The PDK used here is ASAP7 with modified .lib files: the timing, capacitance and power values were changed, while the .lef, .gds and wire RC files are unchanged. All results below are for the modified .lib, and differ from what the original PDK gives.

### src/rtl/pl2ps_capture_sched.sv
// Capture scheduler for the PL->PS DMA0 stream muxer: round-robins enabled sources,
// captures N CPIs per source and gates the selected stream into the CDC FIFO.
module pl2ps_capture_sched #(
    parameter int DATA_W = 32,
    parameter int SRC_N  = 8,
    parameter int WCNT_W = 16,
    parameter int CPI_W  = 8
) (
    input  logic              clk,
    input  logic              rst,
    input  logic              cfg_en,
    input  logic [SRC_N-1:0]  cfg_src_mask,
    input  logic [CPI_W-1:0]  cfg_cpi_per_src,
    input  logic [WCNT_W-1:0] cfg_max_words,
    input  logic              cpib,
    input  logic              cpie,
    input  logic [DATA_W-1:0] in_tdata,
    input  logic              in_tvalid,
    input  logic              fifo_full,
    output logic [7:0]        mux_sel,
    output logic [DATA_W-1:0] out_tdata,
    output logic              out_tvalid,
    output logic              out_tlast,
    output logic              busy,
    output logic              round_done,
    output logic              ovf_sticky,
    output logic [2:0]        dbg_state
);

    // Stream contract: in_tvalid carries one beat per cycle with no backpressure;
    // out_tvalid is a one-cycle write strobe and out_tlast is only valid alongside it.
    localparam int SRC_W = (SRC_N > 1) ? $clog2(SRC_N) : 1;

    typedef enum logic [2:0] {
        S_IDLE  = 3'd0,
        S_PICK  = 3'd1,
        S_ARM   = 3'd2,
        S_CAPT  = 3'd3,
        S_FLUSH = 3'd4,
        S_END   = 3'd5
    } state_t;

    state_t              state;
    logic [SRC_W-1:0]    cur_src;
    logic [CPI_W-1:0]    cpi_cnt;
    logic [WCNT_W-1:0]   word_cnt;
    logic [DATA_W-1:0]   hold;
    logic                hold_v;

    logic [SRC_W-1:0]    pick_idx;
    logic                pick_found;
    logic [CPI_W-1:0]    cpi_target;
    logic [CPI_W-1:0]    cpi_cnt_nx;
    logic [WCNT_W-1:0]   word_cnt_nx;
    logic                max_hit;

    // Nearest enabled source above cur_src with wrap; descending loop lets the closest win.
    always_comb begin
        pick_idx   = cur_src;
        pick_found = 1'b0;
        for (int i = SRC_N; i >= 1; i--) begin
            if (cfg_src_mask[(int'(cur_src) + i) % SRC_N]) begin
                pick_idx   = SRC_W'((int'(cur_src) + i) % SRC_N);
                pick_found = 1'b1;
            end
        end
    end

    always_comb begin
        cpi_target  = (cfg_cpi_per_src == '0) ? CPI_W'(1) : cfg_cpi_per_src;
        cpi_cnt_nx  = cpi_cnt + 1'b1;
        word_cnt_nx = word_cnt + 1'b1;
        max_hit     = (cfg_max_words != '0) && (word_cnt_nx == cfg_max_words);
    end

    assign busy      = (state != S_IDLE);
    assign dbg_state = state;

    always_ff @(posedge clk) begin
        if (rst) begin
            state      <= S_IDLE;
            cur_src    <= SRC_W'(SRC_N - 1);
            mux_sel    <= 8'd0;
            cpi_cnt    <= '0;
            word_cnt   <= '0;
            hold       <= '0;
            hold_v     <= 1'b0;
            out_tdata  <= '0;
            out_tvalid <= 1'b0;
            out_tlast  <= 1'b0;
            round_done <= 1'b0;
            ovf_sticky <= 1'b0;
        end else begin
            out_tvalid <= 1'b0;
            out_tlast  <= 1'b0;
            round_done <= 1'b0;

            if (out_tvalid && fifo_full) begin
                ovf_sticky <= 1'b1;
            end else if (state == S_IDLE && !cfg_en) begin
                ovf_sticky <= 1'b0;
            end

            case (state)
                S_IDLE: begin
                    if (cfg_en && (cfg_src_mask != '0)) begin
                        state <= S_PICK;
                    end
                end
                S_PICK: begin
                    // The mask may have been cleared while running; fall back to IDLE then.
                    if (pick_found) begin
                        cur_src    <= pick_idx;
                        mux_sel    <= 8'(pick_idx);
                        cpi_cnt    <= '0;
                        round_done <= (pick_idx <= cur_src);
                        state      <= S_ARM;
                    end else begin
                        state <= S_IDLE;
                    end
                end
                S_ARM: begin
                    if (!cfg_en) begin
                        state <= S_IDLE;
                    end else if (cpib) begin
                        word_cnt <= '0;
                        hold_v   <= 1'b0;
                        state    <= S_CAPT;
                    end
                end
                S_CAPT: begin
                    if (in_tvalid) begin
                        word_cnt <= word_cnt_nx;
                        if (hold_v) begin
                            out_tdata  <= hold;
                            out_tvalid <= 1'b1;
                        end
                        hold   <= in_tdata;
                        hold_v <= 1'b1;
                    end
                    // Hitting the word limit closes the packet exactly like cpie would.
                    if ((in_tvalid && max_hit) || cpie) begin
                        state <= S_FLUSH;
                    end
                end
                S_FLUSH: begin
                    if (hold_v) begin
                        out_tdata  <= hold;
                        out_tvalid <= 1'b1;
                        out_tlast  <= 1'b1;
                        hold_v     <= 1'b0;
                    end
                    state <= S_END;
                end
                S_END: begin
                    cpi_cnt <= cpi_cnt_nx;
                    if (!cfg_en) begin
                        state <= S_IDLE;
                    end else if (cpi_cnt_nx >= cpi_target) begin
                        state <= S_PICK;
                    end else begin
                        state <= S_ARM;
                    end
                end
                default: begin
                    state <= S_IDLE;
                end
            endcase
        end
    end

endmodule
### config.mk
export PLATFORM = asap7
export DESIGN_NAME = pl2ps_capture_sched
export DESIGN_NICKNAME = d
export VERILOG_FILES = /design/src/rtl/pl2ps_capture_sched.sv
export SDC_FILE = /design/constraint.sdc
export NUM_CORES = 1
export LEC_CHECK = 0
export BC_NLDM_LIB_FILES = /design/modified/asap7sc7p5t_AO_RVT_FF_nldm_211120.lib /design/modified/asap7sc7p5t_INVBUF_RVT_FF_nldm_220122.lib /design/modified/asap7sc7p5t_OA_RVT_FF_nldm_211120.lib /design/modified/asap7sc7p5t_SIMPLE_RVT_FF_nldm_211120.lib /design/modified/asap7sc7p5t_SEQ_RVT_FF_nldm_220123.lib
export BUFFER_PORTS_ARGS = -buffer_cell BUFx2_ASAP7_75t_R
export CAP_MARGIN = 20
export CORE_ASPECT_RATIO = 0.6
export CORE_MARGIN = 2
export CORE_UTILIZATION = 62
export CORNER = BC
export DETAILED_ROUTE_END_ITERATION = 12
export PLACE_DENSITY = 0.9
export REMOVE_ABC_BUFFERS = 1
export SYNTH_ARGS = -nofsm -noshare
export SYNTH_HDL_FRONTEND = slang
export SYNTH_SLANG_ARGS = --single-unit
### constraint.sdc
# times in ps, capacitances in fF
create_clock -name clk -period 540 [get_ports clk]
set_input_delay 135 -clock clk [delete_from_list [all_inputs] [get_ports clk]]
set_output_delay 135 -clock clk [all_outputs]
set_load 10 [all_outputs]
### asap7_excerpts/config.mk
# From asap7/config.mk (excerpt)
# The design's config.mk overrides what is set with ?=.
export DONT_USE_CELLS          = *x1p*_ASAP7* *xp*_ASAP7*
export DONT_USE_CELLS          += SDF* ICG*
export PLACE_DENSITY ?= 0.60
export MIN_ROUTING_LAYER       ?= M2
export MIN_CLK_ROUTING_LAYER   ?= M4
export MAX_ROUTING_LAYER       ?= M7
### asap7_excerpts/tech.lef
# From asap7/lef/asap7_tech_1x_201209.lef (excerpt)
LAYER M2
  TYPE ROUTING ;
  DIRECTION HORIZONTAL ;
  WIDTH 0.018 ;
  PITCH 0.045 0.036 ;
END M2
LAYER M3
  TYPE ROUTING ;
  DIRECTION VERTICAL ;
  PITCH 0.036 ;
  WIDTH 0.018 ;
END M3
LAYER M4
  TYPE ROUTING ;
  DIRECTION HORIZONTAL ;
  PITCH 0.048 ;
  WIDTH 0.024 ;
END M4
LAYER M5
  TYPE ROUTING ;
  DIRECTION VERTICAL ;
  PITCH 0.048 ;
  WIDTH 0.024 ;
END M5
LAYER M6
  TYPE ROUTING ;
  DIRECTION HORIZONTAL ;
  PITCH 0.064 ;
  WIDTH 0.032 ;
END M6
LAYER M7
  TYPE ROUTING ;
  DIRECTION VERTICAL ;
  PITCH 0.064 ;
  WIDTH 0.032 ;
  TYPE ROUTING ;
  DIRECTION VERTICAL ;
END M7
# From asap7/lef/asap7sc7p5t_28_R_1x_220121a.lef (excerpt)
SITE asap7sc7p5t
  CLASS CORE ;
  SIZE 0.054 BY 0.270 ;
END asap7sc7p5t
### asap7_excerpts/setRC.tcl
# From asap7/setRC.tcl (excerpt)
# Resistance in kohm and capacitance in fF, per um of wire. Final timing uses extracted values instead.
set_layer_rc -layer M2 -resistance 4.62311E-02 -capacitance 1.84542E-01
set_layer_rc -layer M3 -resistance 3.63251E-02 -capacitance 1.53955E-01
set_layer_rc -layer M4 -resistance 2.03083E-02 -capacitance 1.89434E-01
set_layer_rc -layer M5 -resistance 1.93005E-02 -capacitance 1.71593E-01
set_layer_rc -layer M6 -resistance 1.18619E-02 -capacitance 1.76146E-01
set_layer_rc -layer M7 -resistance 1.25311E-02 -capacitance 1.47030E-01
set_wire_rc -signal -resistance 3.23151E-02 -capacitance 1.73323E-01
set_wire_rc -clock -resistance 5.13971E-02 -capacitance 1.44549E-01
### asap7_excerpts/modified/cells.lib
/* Modified .lib (not the original ASAP7 values) */
/* An excerpt, not the whole library; the values are the modified ones that the flow read. Cells:
   for some kinds of gate, the type with the most total area after synthesis of run 1. Some cells of
   the worst setup path after synthesis of run 1 are included. Some of that path's arcs have their
   delay table, with only the index points near the path's slews and loads. Where several tables fit
   an arc's edges, the slowest sets its delay; tables that set no delay on this path are left out.
   The other tables are samples, cut to their first index points. All files have the units and
   conditions of the first. Other cells, attributes and tables are omitted. */
/* /design/modified/asap7sc7p5t_AO_RVT_FF_nldm_211120.lib (modified) */
library (asap7sc7p5t_AO_RVT_FF_nldm_211120) {
  delay_model : table_lookup;
  capacitive_load_unit (1,ff);
  leakage_power_unit : "1pW";
  time_unit : "1ps";
  voltage_unit : "1V";
  input_threshold_pct_fall : 50;
  input_threshold_pct_rise : 50;
  nom_voltage : 0.77;
  output_threshold_pct_fall : 50;
  output_threshold_pct_rise : 50;
  slew_lower_threshold_pct_fall : 10;
  slew_lower_threshold_pct_rise : 10;
  slew_upper_threshold_pct_fall : 90;
  slew_upper_threshold_pct_rise : 90;
  lu_table_template (delay_template_7x7_x1) {
    variable_1 : input_net_transition;
    variable_2 : total_output_net_capacitance;
  }
  power_lut_template (power_template_7x7_x1) {
    variable_1 : input_transition_time;
    variable_2 : total_output_net_capacitance;
  }
  cell (AO21x1_ASAP7_75t_R) {
    area : 0.08748;
    leakage_power () {
      value : 91.0368;
    }
    pin (Y) {
      direction : output;
      function : "(A1 * A2) + (B)";
      max_capacitance : 46.08;
      internal_power () {
        related_pin : "B";
        when : "(!A1 * !A2)";
        rise_power (power_template_7x7_x1) {
          index_1 ("5, 10");
          index_2 ("0.72, 1.44, 2.88");
          values ( \
            "0.10837, 0.113468, 0.117889", \
            "0.103166, 0.107361, 0.111938" \
          );
        }
      }
    }
    pin (A1) {
      direction : input;
      capacitance : 0.861811;
    }
    pin (A2) {
      direction : input;
      capacitance : 0.8815;
    }
    pin (B) {
      direction : input;
      capacitance : 0.881904;
    }
  }
  cell (AO22x1_ASAP7_75t_R) {
    area : 0.13122;
    pin (Y) {
      direction : output;
      function : "(A1 * A2) + (B1 * B2)";
      max_capacitance : 46.08;
      timing () {
        related_pin : "A2";
        timing_sense : positive_unate;
        timing_type : combinational;
        when : "(A1 * !B1 * !B2)";
        cell_rise (delay_template_7x7_x1) {
          index_1 ("5, 10");
          index_2 ("0.72, 1.44");
          values ( \
            "9.46183, 10.8941", \
            "10.2782, 11.705" \
          );
        }
      }
    }
    pin (A1) {
      direction : input;
      capacitance : 0.577018;
    }
    pin (A2) {
      direction : input;
      capacitance : 0.627019;
    }
    pin (B1) {
      direction : input;
      capacitance : 0.610886;
    }
    pin (B2) {
      direction : input;
      capacitance : 0.647919;
    }
  }
}
/* /design/modified/asap7sc7p5t_INVBUF_RVT_FF_nldm_220122.lib (modified) */
library (asap7sc7p5t_INVBUF_RVT_FF_nldm_211120) {
  lu_table_template (delay_template_7x7_x1) {
    variable_1 : input_net_transition;
    variable_2 : total_output_net_capacitance;
  }
  cell (BUFx2_ASAP7_75t_R) {
    area : 0.0729;
    leakage_power () {
      value : 85.239;
    }
    pin (Y) {
      direction : output;
      function : "A";
      max_capacitance : 92.16;
      timing () {
        related_pin : "A";
        timing_sense : positive_unate;
        timing_type : combinational;
        cell_rise (delay_template_7x7_x1) {
          index_1 ("5, 10, 20");
          index_2 ("1.44, 2.88");
          values ( \
            "10.1381, 11.9652", \
            "11.3563, 13.1787", \
            "13.5151, 15.3262" \
          );
        }
      }
    }
    pin (A) {
      direction : input;
      capacitance : 0.657828;
    }
  }
  cell (INVx1_ASAP7_75t_R) {
    area : 0.04374;
    leakage_power () {
      value : 29.3546;
    }
    pin (Y) {
      direction : output;
      function : "!A";
      max_capacitance : 46.08;
      timing () {
        related_pin : "A";
        timing_sense : negative_unate;
        timing_type : combinational;
        cell_rise (delay_template_7x7_x1) {
          index_1 ("5, 10, 20");
          index_2 ("0.72, 1.44, 2.88");
          values ( \
            "2.72847, 3.76594, 5.79746", \
            "3.50493, 4.64938, 6.67175", \
            "4.60376, 6.12394, 8.51938" \
          );
        }
      }
    }
    pin (A) {
      direction : input;
      capacitance : 0.670042;
    }
  }
}
/* /design/modified/asap7sc7p5t_OA_RVT_FF_nldm_211120.lib (modified) */
library (asap7sc7p5t_OA_RVT_FF_nldm_211120) {
  lu_table_template (delay_template_7x7_x1) {
    variable_1 : input_net_transition;
    variable_2 : total_output_net_capacitance;
  }
  power_lut_template (power_template_7x7_x1) {
    variable_1 : input_transition_time;
    variable_2 : total_output_net_capacitance;
  }
  cell (OA211x2_ASAP7_75t_R) {
    area : 0.11664;
    leakage_power () {
      value : 123.054;
    }
    pin (Y) {
      direction : output;
      function : "(A1 * B * C) + (A2 * B * C)";
      max_capacitance : 92.16;
      internal_power () {
        related_pin : "C";
        when : "(!A1 * A2 * B)";
        rise_power (power_template_7x7_x1) {
          index_1 ("5, 10, 20");
          index_2 ("1.44, 2.88");
          values ( \
            "0.198334, 0.203519", \
            "0.196495, 0.201504", \
            "0.194212, 0.198444" \
          );
        }
      }
    }
    pin (A1) {
      direction : input;
      capacitance : 0.600694;
    }
    pin (A2) {
      direction : input;
      capacitance : 0.633165;
    }
    pin (B) {
      direction : input;
      capacitance : 0.485089;
    }
    pin (C) {
      direction : input;
      capacitance : 0.49646;
    }
  }
  cell (OA22x2_ASAP7_75t_R) {
    area : 0.1458;
    pin (Y) {
      direction : output;
      function : "(A1 * B1) + (A1 * B2) + (A2 * B1) + (A2 * B2)";
      max_capacitance : 92.16;
      timing () {
        related_pin : "B2";
        timing_sense : positive_unate;
        timing_type : combinational;
        when : "(A1 * A2 * !B1)";
        cell_fall (delay_template_7x7_x1) {
          index_1 ("5, 10");
          index_2 ("2.88, 5.76");
          values ( \
            "16.6469, 19.8864", \
            "17.7395, 20.9825" \
          );
        }
      }
    }
    pin (A1) {
      direction : input;
      capacitance : 0.678004;
    }
    pin (A2) {
      direction : input;
      capacitance : 0.721046;
    }
    pin (B1) {
      direction : input;
      capacitance : 0.625155;
    }
    pin (B2) {
      direction : input;
      capacitance : 0.686209;
    }
  }
}
/* /design/modified/asap7sc7p5t_SIMPLE_RVT_FF_nldm_211120.lib (modified) */
library (asap7sc7p5t_SIMPLE_RVT_FF_nldm_250407) {
  lu_table_template (delay_template_7x7) {
    variable_1 : input_net_transition;
    variable_2 : total_output_net_capacitance;
  }
  cell (AND3x1_ASAP7_75t_R) {
    area : 0.08748;
    cell_leakage_power : 68.3512;
    leakage_power () {
      value : 68.3512;
    }
    pin (Y) {
      direction : output;
      function : "(A * B * C)";
      max_capacitance : 46.08;
    }
    pin (A) {
      direction : input;
      capacitance : 0.679455;
    }
    pin (B) {
      direction : input;
      capacitance : 0.636945;
    }
    pin (C) {
      direction : input;
      capacitance : 0.671234;
    }
  }
  cell (AND4x1_ASAP7_75t_R) {
    area : 0.10206;
    pin (Y) {
      direction : output;
      function : "(A * B * C * D)";
      max_capacitance : 46.08;
      timing () {
        related_pin : "A";
        timing_sense : positive_unate;
        timing_type : combinational;
        cell_fall (delay_template_7x7) {
          index_1 ("20, 40");
          index_2 ("0.72, 1.44");
          values ( \
            "8.5547, 9.72827", \
            "10.4906, 11.7032" \
          );
        }
      }
    }
    pin (A) {
      direction : input;
      capacitance : 0.683894;
    }
    pin (B) {
      direction : input;
      capacitance : 0.638413;
    }
    pin (C) {
      direction : input;
      capacitance : 0.636595;
    }
    pin (D) {
      direction : input;
      capacitance : 0.655258;
    }
  }
  cell (NAND2x1_ASAP7_75t_R) {
    area : 0.08748;
    cell_leakage_power : 107.344;
    leakage_power () {
      value : 107.344;
    }
    pin (Y) {
      direction : output;
      function : "(!A) + (!B)";
      max_capacitance : 46.08;
      timing () {
        related_pin : "B";
        timing_sense : negative_unate;
        timing_type : combinational;
        cell_fall (delay_template_7x7) {
          index_1 ("5, 10");
          index_2 ("0.72, 1.44");
          values ( \
            "3.09857, 4.03188", \
            "3.79091, 4.90858" \
          );
        }
      }
    }
    pin (A) {
      direction : input;
      capacitance : 0.992662;
    }
    pin (B) {
      direction : input;
      capacitance : 0.994106;
    }
  }
  cell (NOR2x1_ASAP7_75t_R) {
    area : 0.08748;
    cell_leakage_power : 43.1205;
    leakage_power () {
      value : 43.1205;
    }
    pin (Y) {
      direction : output;
      function : "(!A * !B)";
      max_capacitance : 46.08;
      timing () {
        related_pin : "A";
        timing_sense : negative_unate;
        timing_type : combinational;
        cell_rise (delay_template_7x7) {
          index_1 ("5, 10");
          index_2 ("0.72, 1.44");
          values ( \
            "5.83477, 7.45926", \
            "6.88282, 8.55916" \
          );
        }
      }
    }
    pin (A) {
      direction : input;
      capacitance : 1.48164;
    }
    pin (B) {
      direction : input;
      capacitance : 1.5017;
    }
  }
  cell (OR3x1_ASAP7_75t_R) {
    area : 0.08748;
    cell_leakage_power : 66.9822;
    leakage_power () {
      value : 66.9822;
    }
    pin (Y) {
      direction : output;
      function : "(A) + (B) + (C)";
      max_capacitance : 46.08;
      timing () {
        related_pin : "A";
        timing_sense : positive_unate;
        timing_type : combinational;
        cell_fall (delay_template_7x7) {
          index_1 ("10, 20");
          index_2 ("2.88, 5.76, 11.52");
          values ( \
            "25.5241, 32.7666, 46.1676", \
            "28.3137, 35.5592, 48.9629" \
          );
        }
      }
    }
    pin (A) {
      direction : input;
      capacitance : 0.777897;
    }
    pin (B) {
      direction : input;
      capacitance : 0.729693;
    }
    pin (C) {
      direction : input;
      capacitance : 0.769059;
    }
  }
  cell (TIELOx1_ASAP7_75t_R) {
    area : 0.04374;
    cell_leakage_power : 2.6016;
    leakage_power () {
      value : 2.6016;
    }
    pin (L) {
      direction : output;
      function : "0";
    }
  }
  cell (XNOR2x2_ASAP7_75t_R) {
    area : 0.16038;
    cell_leakage_power : 146.647;
    leakage_power () {
      value : 146.647;
    }
    pin (Y) {
      direction : output;
      function : "(A * B) + (!A * !B)";
      max_capacitance : 92.16;
      timing () {
        related_pin : "B";
        timing_sense : non_unate;
        timing_type : combinational;
        cell_rise (delay_template_7x7) {
          index_1 ("5, 10, 20");
          index_2 ("1.44, 2.88");
          values ( \
            "16.6299, 18.4939", \
            "17.8334, 19.6916", \
            "19.9935, 21.8505" \
          );
        }
      }
    }
    pin (A) {
      direction : input;
      capacitance : 1.23375;
    }
    pin (B) {
      direction : input;
      capacitance : 1.15635;
    }
  }
}
/* /design/modified/asap7sc7p5t_SEQ_RVT_FF_nldm_220123.lib (modified) */
library (asap7sc7p5t_SEQ_RVT_FF_nldm_220123) {
  lu_table_template (delay_template_7x7) {
    variable_1 : input_net_transition;
    variable_2 : total_output_net_capacitance;
  }
  power_lut_template (passive_power_template_7x1) {
    variable_1 : input_transition_time;
  }
  cell (DFFHQNx1_ASAP7_75t_R) {
    area : 0.2916;
    leakage_power () {
      value : 177.824;
    }
    pin (QN) {
      direction : output;
      function : "IQN";
      max_capacitance : 46.08;
      timing () {
        related_pin : "CLK";
        timing_sense : non_unate;
        timing_type : rising_edge;
        cell_rise (delay_template_7x7) {
          index_1 ("5, 10, 20");
          index_2 ("0.72, 1.44");
          values ( \
            "17.5525, 19.2848", \
            "18.3705, 20.082", \
            "19.7037, 21.437" \
          );
        }
      }
    }
    pin (CLK) {
      direction : input;
      capacitance : 0.475029;
      internal_power () {
        when : "(!D * !QN)";
        fall_power (passive_power_template_7x1) {
          index_1 ("5, 10");
          values ( \
            "0.934321, 0.926779" \
          );
        }
      }
    }
    pin (D) {
      direction : input;
      capacitance : 0.565429;
    }
    ff (IQN,IQNN) {
      clocked_on : "CLK";
      next_state : "!D";
    }
  }
}
The following results are with the modified .lib, not the original.
=== After elaboration in Yosys (flattened, before gate mapping) ===
Cells that the tools add are included.

* Register bits after elaboration: 102
* Input port bits: 71
* Output and inout bits: 48
* Word-level logic and storage cells: 157

* Add/subtract/negate cells: 10
* Order comparisons: 10
* Eq/ne operators: 13
* Multiplexer cells: 67
* Bitwise logic cells: 11
* Reduce and logical (&&, ||, !) cells: 34

{| class="wikitable"
|+ Operators by type and width
! cell !! number
|-
| 32-bit two-way mux || 2
|-
| 32-bit one-hot mux with 2 select lines || 1
|-
| 16-bit two-way mux || 3
|-
| 4-bit by 5-bit less-than comparator with 1-bit output (second input constant) || 8
|-
| 3-bit two-way mux || 12
|-
| 16-bit one-hot mux with 2 select lines || 1
|-
| 1-bit two-way mux || 31
|-
| 3-bit OR reduction || 9
|-
| 1-bit binary-select mux with 3-bit select || 8
|-
| 3-bit one-hot mux with 6 select lines || 1
|-
| 16-bit by 1-bit adder with 16-bit output (second input constant) || 1
|-
| 16-bit equality test || 1
|-
| 8-bit two-way mux || 2
|-
| 8-bit one-hot mux with 2 select lines || 1
|-
| 16-bit nonzero test || 1
|-
| 3-bit adder (second input constant) || 4
|-
| 2-bit inequality test (second input constant) || 5
|-
| 8-bit by 1-bit adder with 8-bit output (second input constant) || 1
|-
| 1-bit bitwise AND (first input constant) || 8
|-
| 8-bit greater-or-equal comparator || 1
|-
| 8-bit zero test || 1
|-
| 2-bit AND reduction || 4
|-
| 4-bit AND reduction || 2
|-
| 2-bit nonzero test || 4
|-
| other kinds (20) || 33
|}

=== Depth between registers and ports, before layout ===
Gate-level depths: netlist of run 1.

* Depth after elaboration: 16
* Depth in mapped cells: 11
* Mapped depth without buffers: 8

=== Worst setup path after synthesis of run 1 ===
No wires, ideal clock.

* Path type: input to register
* Start: input cfg_src_mask[3]
* End: register mux_sel[1]
* Setup time: 7.7 ps
* Arrival time: 265.7 ps
* Required time: 532.3 ps
* Path slack: 266.5 ps
* Stages: 8
* Buffers on the path: 0
* Cells stage by stage: NAND2x1 -> OA211x2 -> OR3x1 -> AND4x1 -> OA211x2 -> OA22x2 -> XNOR2x2 -> AO22x1

* Word-level cells in the longest chain between the ends: 12
* Elaborated cells between the ends (all ways): 41
* Classes of those cells: 40 x mux; 1 x reduce/logical

{| class="wikitable"
|+ Ends and longest elaborated chain
! element !! line !! RTL
|-
| start: declaration || 12 || <nowiki>input logic [SRC_N-1:0] cfg_src_mask,</nowiki>
|-
| 1-bit binary-select mux with 3-bit select || 62 || <nowiki>if (cfg_src_mask[(int'(cur_src) + i) % SRC_N]) begin</nowiki>
|-
| 1-bit two-way mux (implied by the code) (2 in series) || 62 ||
|-
| 1-bit two-way mux (8 in series) || 62 ||
|-
| 2-bit AND reduction (no line) || n/a ||
|-
| end signal: assignment || 114 || <nowiki>mux_sel <= 8'(pick_idx);</nowiki>
|-
| end: declaration || 20 || <nowiki>output logic [7:0] mux_sel,</nowiki>
|}

Several ways; a longest one is shown, not always the timed one. The select of a mux whose other input is x is not followed.
A chain may end at the register's enable or synchronous reset.

=== Worst setup path in the final report of run 1 ===
* Start: input in_tvalid
* End: register out_tdata[23]

* Word-level cells in the longest chain between the ends: 2

{| class="wikitable"
|+ Ends and longest elaborated chain
! element !! line !! RTL
|-
| start: declaration || 18 || <nowiki>input logic in_tvalid,</nowiki>
|-
| 2-bit inequality test (no line) || n/a ||
|-
| 2-bit AND reduction (no line) || n/a ||
|-
| end signal: assignment || 135 || <nowiki>out_tdata <= hold;</nowiki>
|-
| end signal: assignment || 148 || <nowiki>out_tdata <= hold;</nowiki>
|-
| end: declaration || 21 || <nowiki>output logic [DATA_W-1:0] out_tdata,</nowiki>
|}

Every way passes these cells.

=== The excerpt's cells in the synthesized netlist of run 1 ===
{| class="wikitable"
|+ Cells by type
! cell type !! number !! total area (um2)
|-
| DFFHQNx1 || 102 || 29.743
|-
| OA211x2 || 86 || 10.031
|-
| AO21x1 || 69 || 6.036
|-
| NAND2x1 || 61 || 5.336
|-
| INVx1 || 111 || 4.855
|-
| XNOR2x2 || 23 || 3.689
|-
| BUFx2 || 48 || 3.499
|-
| OR3x1 || 25 || 2.187
|-
| AND3x1 || 20 || 1.750
|-
| NOR2x1 || 11 || 0.962
|-
| OA22x2 || 5 || 0.729
|-
| AND4x1 || 6 || 0.612
|-
| AO22x1 || 3 || 0.394
|-
| TIELOx1 || 1 || 0.044
|-
| other types (29) || 160 || 20.062
|-
| total || 731 || 89.929
|}

=== Worst setup path after synthesis of run 1, arc by arc ===
No wires, ideal clock.

* Path type: input to register
* Arrival at the input port: 135.0 ps

{| class="wikitable"
|+ Arc by arc
! cell type !! timing arc !! edge in and out !! slew at the input (ps) !! fanout !! load (fF) !! arc delay (ps)
|-
| NAND2x1 || B->Y || rise->fall || 0.0 || 2 || 0.96 || 2.7
|-
| OA211x2 || B->Y || fall->fall || 5.7 || 4 || 4.08 || 23.8
|-
| OR3x1 || A->Y || fall->fall || 13.9 || 5 || 4.57 || 30.9
|-
| AND4x1 || A->Y || fall->fall || 26.3 || 2 || 1.10 || 9.8
|-
| OA211x2 || B->Y || fall->fall || 4.9 || 2 || 1.41 || 19.9
|-
| OA22x2 || B2->Y || fall->fall || 8.7 || 3 || 3.11 || 17.7
|-
| XNOR2x2 || B->Y || fall->rise || 10.0 || 1 || 0.62 || 16.8
|-
| AO22x1 || A2->Y || rise->rise || 5.5 || 1 || 0.57 || 9.2
|}

* Arrival time: 265.7 ps
* Required time: 532.3 ps
* Path slack: 266.5 ps

The following results are with the modified .lib, not the original.
==> flow_metrics.env, run 1 <==
export IMPL_dieArea_um2=261
export IMPL_setup_tns_ps=0
export IMPL_placementRows=33
export IMPL_arrival_ps=363
export IMPL_netlist_area_um2=89.9
export IMPL_final_cell_area_um2=98.6
export IMPL_min_period_over_period_pct=61.1
export IMPL_clock_latency_ps=41
export IMPL_cts_tree="done"
export IMPL_synth_top_cell_by_area="DFFHQNx1"
export IMPL_p_leak_nw=72.3
export IMPL_detail_route_antenna_nets=0
export IMPL_wl_mm=1.89
export IMPL_postSynthAreaPerCell_um2=0.123
export IMPL_die_y_um=13.3
export IMPL_core_area_um2=138
export IMPL_ys_seq_area_share_pct=33.1
export IMPL_routedLengthm2_um=740
export IMPL_numClockSinks=102
export IMPL_initial_core_util_pct=65.4
export IMPL_drive_gt1_share_pct=41.2
export IMPL_track_usage_pct=8.47
export IMPL_clkTransAtPathRegs_ps=18
export IMPL_gp_congestion=0.547
export IMPL_critical_path_peak_fanout=65
export IMPL_grt_pass1_wl_mm=3.00
export IMPL_yosys_top_cells_area="DFFHQNx1 (33%), OA211x2 (11%), AO21x1 (6.7%)"
export IMPL_num_io_pins=119
export IMPL_layout_nets=877
export IMPL_wire_per_inst_um=2.15
export IMPL_h_tree_depth=3
export IMPL_synthToLayoutAreaGrowth_pct=9.70
export IMPL_layout_commonest_cell="BUFx2"
export IMPL_grt_overflow=0
export IMPL_viasPerCell=7.69
export IMPL_fin_crit_ps=330
export IMPL_final_util_pct=71.7
export IMPL_max_freq_mhz=3030
export IMPL_cp_end_kind="flip-flop"
export IMPL_clockBufferDepth=2
export IMPL_yosysTopAreaCellShare_pct=33.1
export IMPL_fill_cells=684
export IMPL_max_slew_margin_pct=56.3
export IMPL_grt_max_degree=66
export IMPL_critical_path_required_ps=573
export IMPL_cts_resized=0
export IMPL_hold_path_class="reg2reg"
export IMPL_final_cell_mix="BUFx2 (113), INVx1 (111), DFFHQNx1 (102), OA211x2 (86), AO21x1 (69)"
export IMPL_setup_viol=0
export IMPL_dpl_instance_area_um2=96.2
export IMPL_instances_no_fill=877
export IMPL_p_total_mw=1.14
export IMPL_peakVddDrop_uv=3900
export IMPL_synthArstFlopShare_pct=0
export IMPL_path_class="in2reg"
export IMPL_wl_m3_um=865
export IMPL_rsz0062_at_grt="false"
export IMPL_port_buffer_count=113
export IMPL_dpl_hpwl_mm=1.44
export IMPL_synthCells=731
export IMPL_route_m4_wl_um=214
export IMPL_firstDrtPassIters=4
export IMPL_ys_ff_latch=102
export IMPL_grt_pass1_vias=6060
export IMPL_status="finished clean"
export IMPL_drc_errors=0
export IMPL_fin_skew_ps=3.36
export IMPL_postCtsSetupRepairBufs=0
export IMPL_placedCellCount=860
export IMPL_clockRootBuffer="BUFx4"
export IMPL_start_kind="input port"
export IMPL_ys_warn_count=1
export IMPL_first_iter_violations=224
export IMPL_vias=6744
export IMPL_hold_viol=0
export IMPL_synth_flop_cell="DFFHQNx1"
export IMPL_power_density_nw_per_um2=11500
export IMPL_die_w_um=19.5
export IMPL_synthDistinctLibCells=43
export IMPL_cts_buffers=9
export IMPL_tightest_slew_ps=140
export IMPL_diodes=0
export IMPL_max_cap_viol_count=0
export IMPL_drv_slew=0
export IMPL_hold_buffers=0
## path summary, 6_finish.rpt
kind                startpoint            end  slack [ps]  depth (start not counted)
hold reg to reg   word_cnt[11]   word_cnt[11]          25                          1
setup / recovery     in_tvalid  out_tdata[23]         210                          5
hold / removal    word_cnt[11]   word_cnt[11]          25                          1
setup reg to reg   word_cnt[0]   dbg_state[2]         254                          8
## cell type report
type | instances | area, um2 | area share (%)
clock buffer | 10 | 1.06 | 1.08
clock inverter | 6 | 1.05 | 1.06
inverter | 111 | 4.86 | 4.92
multi-input combinational | 461 | 50.8 | 51.5
sequential | 102 | 29.7 | 30.2
tap | 66 | 1.92 | 1.95
tie | 5 | 0.219 | 0.222
timing repair buffer | 116 | 8.97 | 9.09
## per-layer routing
| metal | vias to the layer above | GRT usage, % | share of wire, % |
|---|---|---|---|
| M6 | 0 | 0 | 0 |
| M5 | 2 | 2.00 | 3.6 |
| M2 | 3535 | 20.4 | 39 |
| M1 | 2659 | - | - |
| M3 | 467 | 15.9 | 46 |
| M4 | 81 | 2.84 | 11 |
| M7 | - | 0 | 0 |
## per-stage QoR
| step | hold slack (ps) | setup slack [ps] |
|---|---|---|
| after global placement | 23.7 | 186 |
| after floorplan | 22.9 | 226 |
| after global routing | 25.7 | 212 |
| final | 24.6 | 210 |
| after detailed placement | 24.6 | 182 |
| after CTS | 24.7 | 225 |
## logic make-up after synthesis
group	Yosys count	share of synthesized area, %
AOI/OAI and AO/OA	236	30.1
xor gates and xnor gates	38	6.81
buffers and inverters	167	10.4
DFF	102	33.1
other	1	0.0486
and+or+nand+nor	187	19.6
## synthesized netlist by cell type (12+ instances only)
cell type,count
XOR2x2,13
AND2x2,14
INVx1,111
AOI21x1,13
AND3x1,20
DFFHQNx1,102
OAI21x1,14
OA211x2,86
OR3x1,25
XNOR2x2,23
AO21x1,69
OA21x2,22
OR2x2,13
NAND2x1,61
BUFx2,48
OR4x1,12
## where the power goes
group	internal, mW	switching [mW]	total, mW
clock network	0.0745	0.106	0.180
logic	0.241	0.269	0.510
registers	0.410	0.0383	0.448
total	0.726	0.413	1.14
## critical path, cell delays in order
cell	delay [ps]
BUFx2	36
NAND2x1	74
AO21x1	13
BUFx3	41
OA211x2	27
## registers in the layout, indices dropped and copies added (netlist names)
signal      count
cpi_cnt         8
cur_src         3
dbg_state       3
hold           32
hold_v          1
mux_sel         3
out_tdata      32
out_tlast       1
out_tvalid      1
ovf_sticky      1
round_done      1
word_cnt       16
Note: power is estimated with default switching activity, not from simulation.
==> run 2, diff against run 1 <==
- ABC_AREA: default -> 1
- CORE_UTILIZATION: 62 -> 52
- PLACE_DENSITY: 0.9 -> 0.81
- clock period: 540 -> 267 ps (I/O delays scaled with it)
The following results are with the modified .lib, not the original.
==> flow_metrics.env, run 2 <==
export IMPL_firstDrtPassIters=4
export IMPL_rsz0062_at_grt="false"
export IMPL_clkTransAtPathRegs_ps=19
export IMPL_cpMostUsedCell="NAND2x2"
export IMPL_gp_congestion=0.554
export IMPL_diodes=0
export IMPL_hold_viol=0
export IMPL_dpl_instance_area_um2=99.6
export IMPL_fin_skew_ps=3.54
export IMPL_detail_route_antenna_nets=0
export IMPL_arrival_ps=224
export IMPL_synthCells=789
export IMPL_cts_resized=0
export IMPL_dpl_hpwl_mm=1.46
export IMPL_fill_cells=949
export IMPL_h_tree_depth=3
export IMPL_yosys_top_cells_area="DFFHQNx1 (33%), NAND2x1 (18%), NAND3x1 (9.0%)"
export IMPL_start_kind="flip-flop"
export IMPL_synthArstFlopShare_pct=0
export IMPL_max_cap_viol_count=0
export IMPL_synthToLayoutAreaGrowth_pct=12.6
export IMPL_status="finished clean"
export IMPL_synth_top_cell_by_area="DFFHQNx1"
export IMPL_layout_commonest_cell="NAND2x1"
export IMPL_cts_buffers=9
export IMPL_crit_buf_inv=3
export IMPL_route_m4_wl_um=236
export IMPL_grt_pass1_wl_mm=2.89
export IMPL_track_usage_pct=7.42
export IMPL_grt_pass1_vias=5851
export IMPL_viasPerCell=6.81
export IMPL_num_io_pins=119
export IMPL_synth_common_cells="NAND2x1 (192), INVx1 (155), DFFHQNx1 (102)"
export IMPL_wl_m3_um=719
export IMPL_peakVddDrop_uv=6420
export IMPL_critical_path_peak_fanout=12
export IMPL_postCtsSetupRepairBufs=0
export IMPL_netlist_area_um2=90.9
export IMPL_slowest_delay_ps=37
export IMPL_cp_end_kind="flip-flop"
export IMPL_ys_ff_latch=102
export IMPL_setup_viol=0
export IMPL_power_density_nw_per_um2=20200
export IMPL_fin_crit_ps=189
export IMPL_first_iter_violations=146
export IMPL_instances_no_fill=968
export IMPL_final_util_pct=60.2
export IMPL_grt_overflow=0
export IMPL_clockBufferDepth=2
export IMPL_wl_mm=1.84
export IMPL_hold_path_class="reg2reg"
export IMPL_core_area_um2=170
export IMPL_numClockSinks=102
export IMPL_yosysMostFrequentCell="NAND2x1"
export IMPL_p_leak_nw=78.6
export IMPL_min_period_over_period_pct=70.6
export IMPL_setup_tns_ps=0
export IMPL_port_buffer_count=113
export IMPL_max_slew_margin_pct=56.7
export IMPL_tightest_slew_ps=139
export IMPL_placedCellCount=952
export IMPL_ys_warn_count=1
export IMPL_drc_errors=0
export IMPL_ys_seq_area_share_pct=32.7
export IMPL_final_cell_area_um2=102
export IMPL_die_w_um=21.1
export IMPL_initial_core_util_pct=53.5
export IMPL_drive_gt1_share_pct=25.7
export IMPL_max_freq_mhz=5300
export IMPL_cp_slowest_cell="DFFHQNx1"
export IMPL_crit_chain="BUFx3 > NAND2x1 > OA21x2 > NAND2x1 > NAND3x1 > AND2x2 > AND4x1 > NAND2x2 > NAND2x2 > INVx2 > NAND2x2 > INVx3 > OA21x2 > NAND2x2"
export IMPL_p_total_mw=2.07
export IMPL_clockRootBuffer="BUFx4"
export IMPL_final_cell_mix="NAND2x1 (192), INVx1 (155), BUFx2 (113), DFFHQNx1 (102), AO21x1 (55)"
export IMPL_synth_flop_cell="DFFHQNx1"
export IMPL_hold_buffers=0
export IMPL_path_class="reg2reg"
export IMPL_synthDistinctLibCells=34
export IMPL_yosysTopAreaCellShare_pct=32.7
export IMPL_dieArea_um2=300
export IMPL_cts_tree="done"
export IMPL_postSynthAreaPerCell_um2=0.115
export IMPL_path_delay_family="simple AND/OR/NAND/NOR gates"
export IMPL_die_y_um=14.2
export IMPL_critical_path_required_ps=302
export IMPL_wire_per_inst_um=1.90
export IMPL_grt_max_degree=47
export IMPL_drv_slew=0
export IMPL_routedLengthm2_um=789
export IMPL_placementRows=37
export IMPL_reg_largest_list="hold x32, out_tdata x32, word_cnt x16"
export IMPL_clock_latency_ps=41
export IMPL_vias=6591
export IMPL_layout_nets=960
==> run 2: worst register-to-register path, delay by kind of cell (launching register included) <==
kind	cells	stage delay [ps]
DFF	1	37
AOI/OAI and AO/OA	2	30
buffers and inverters	3	40
and+or+nand+nor	9	79
==> run 2: path summary, 6_finish.rpt <==
check | start | endpoint | slack (ps) | cells past startpoint
worst min-delay path | hold[3] | out_tdata[3] | 17 | 1
worst max-delay path | cur_src[0] | cur_src[1] | 78 | 14
worst min register to register | hold[3] | out_tdata[3] | 17 | 1
worst max register to register | cur_src[0] | cur_src[1] | 78 | 14
==> run 2: through the flow <==
step / worst slack (ps) / hold slack (ps)
6_report: 78.5 / 16.6
5_1_grt: 71.7 / 17.5
2_1_floorplan: 21.2 / 19.1
3_3_place_gp: 70.9 / 19.3
3_5_place_dp: 68.1 / 19.5
4_1_cts: 81.2 / 17.1
==> run 2: layout make-up <==
class / instances / area, um2 / area share (%)
Tie cell: 5 / 0.219 / 0.214
Inverter: 165 / 7.39 / 7.22
Timing Repair Buffer: 121 / 9.17 / 8.96
Multi-Input combinational cell: 485 / 50.9 / 49.7
Sequential cell: 102 / 29.7 / 29.1
Tap cell: 74 / 2.16 / 2.11
Clock buffer: 11 / 1.56 / 1.52
Clock inverter: 5 / 1.20 / 1.17
==> run 2: kinds of logic after synthesis <==
| logic type | after synthesis | share of synthesized area, % |
|---|---|---|
| AND/OR/NAND/NOR | 302 | 34.0 |
| buffers and inverters | 201 | 11.2 |
| AO/OA/AOI/OAI | 177 | 20.9 |
| flip-flops | 102 | 32.7 |
| XOR/XNOR | 6 | 1.09 |
| other | 1 | 0.0481 |
==> run 2: routing by layer <==
layer	share of wire (%)	vias up	GRT usage (%)
M1	-	2684	-
M2	43	3454	18.4
M3	39	373	12.3
M4	13	76	3.87
M5	4.9	4	1.93
M6	0	0	0
M7	0	-	0
==> run 2: report_power, final <==
group	leakage, nW	internal (mW)	switching [mW]
logic	57.1	0.316	0.491
clock network	1.78	0.225	0.219
registers	19.7	0.785	0.0352
total	78.6	1.33	0.745
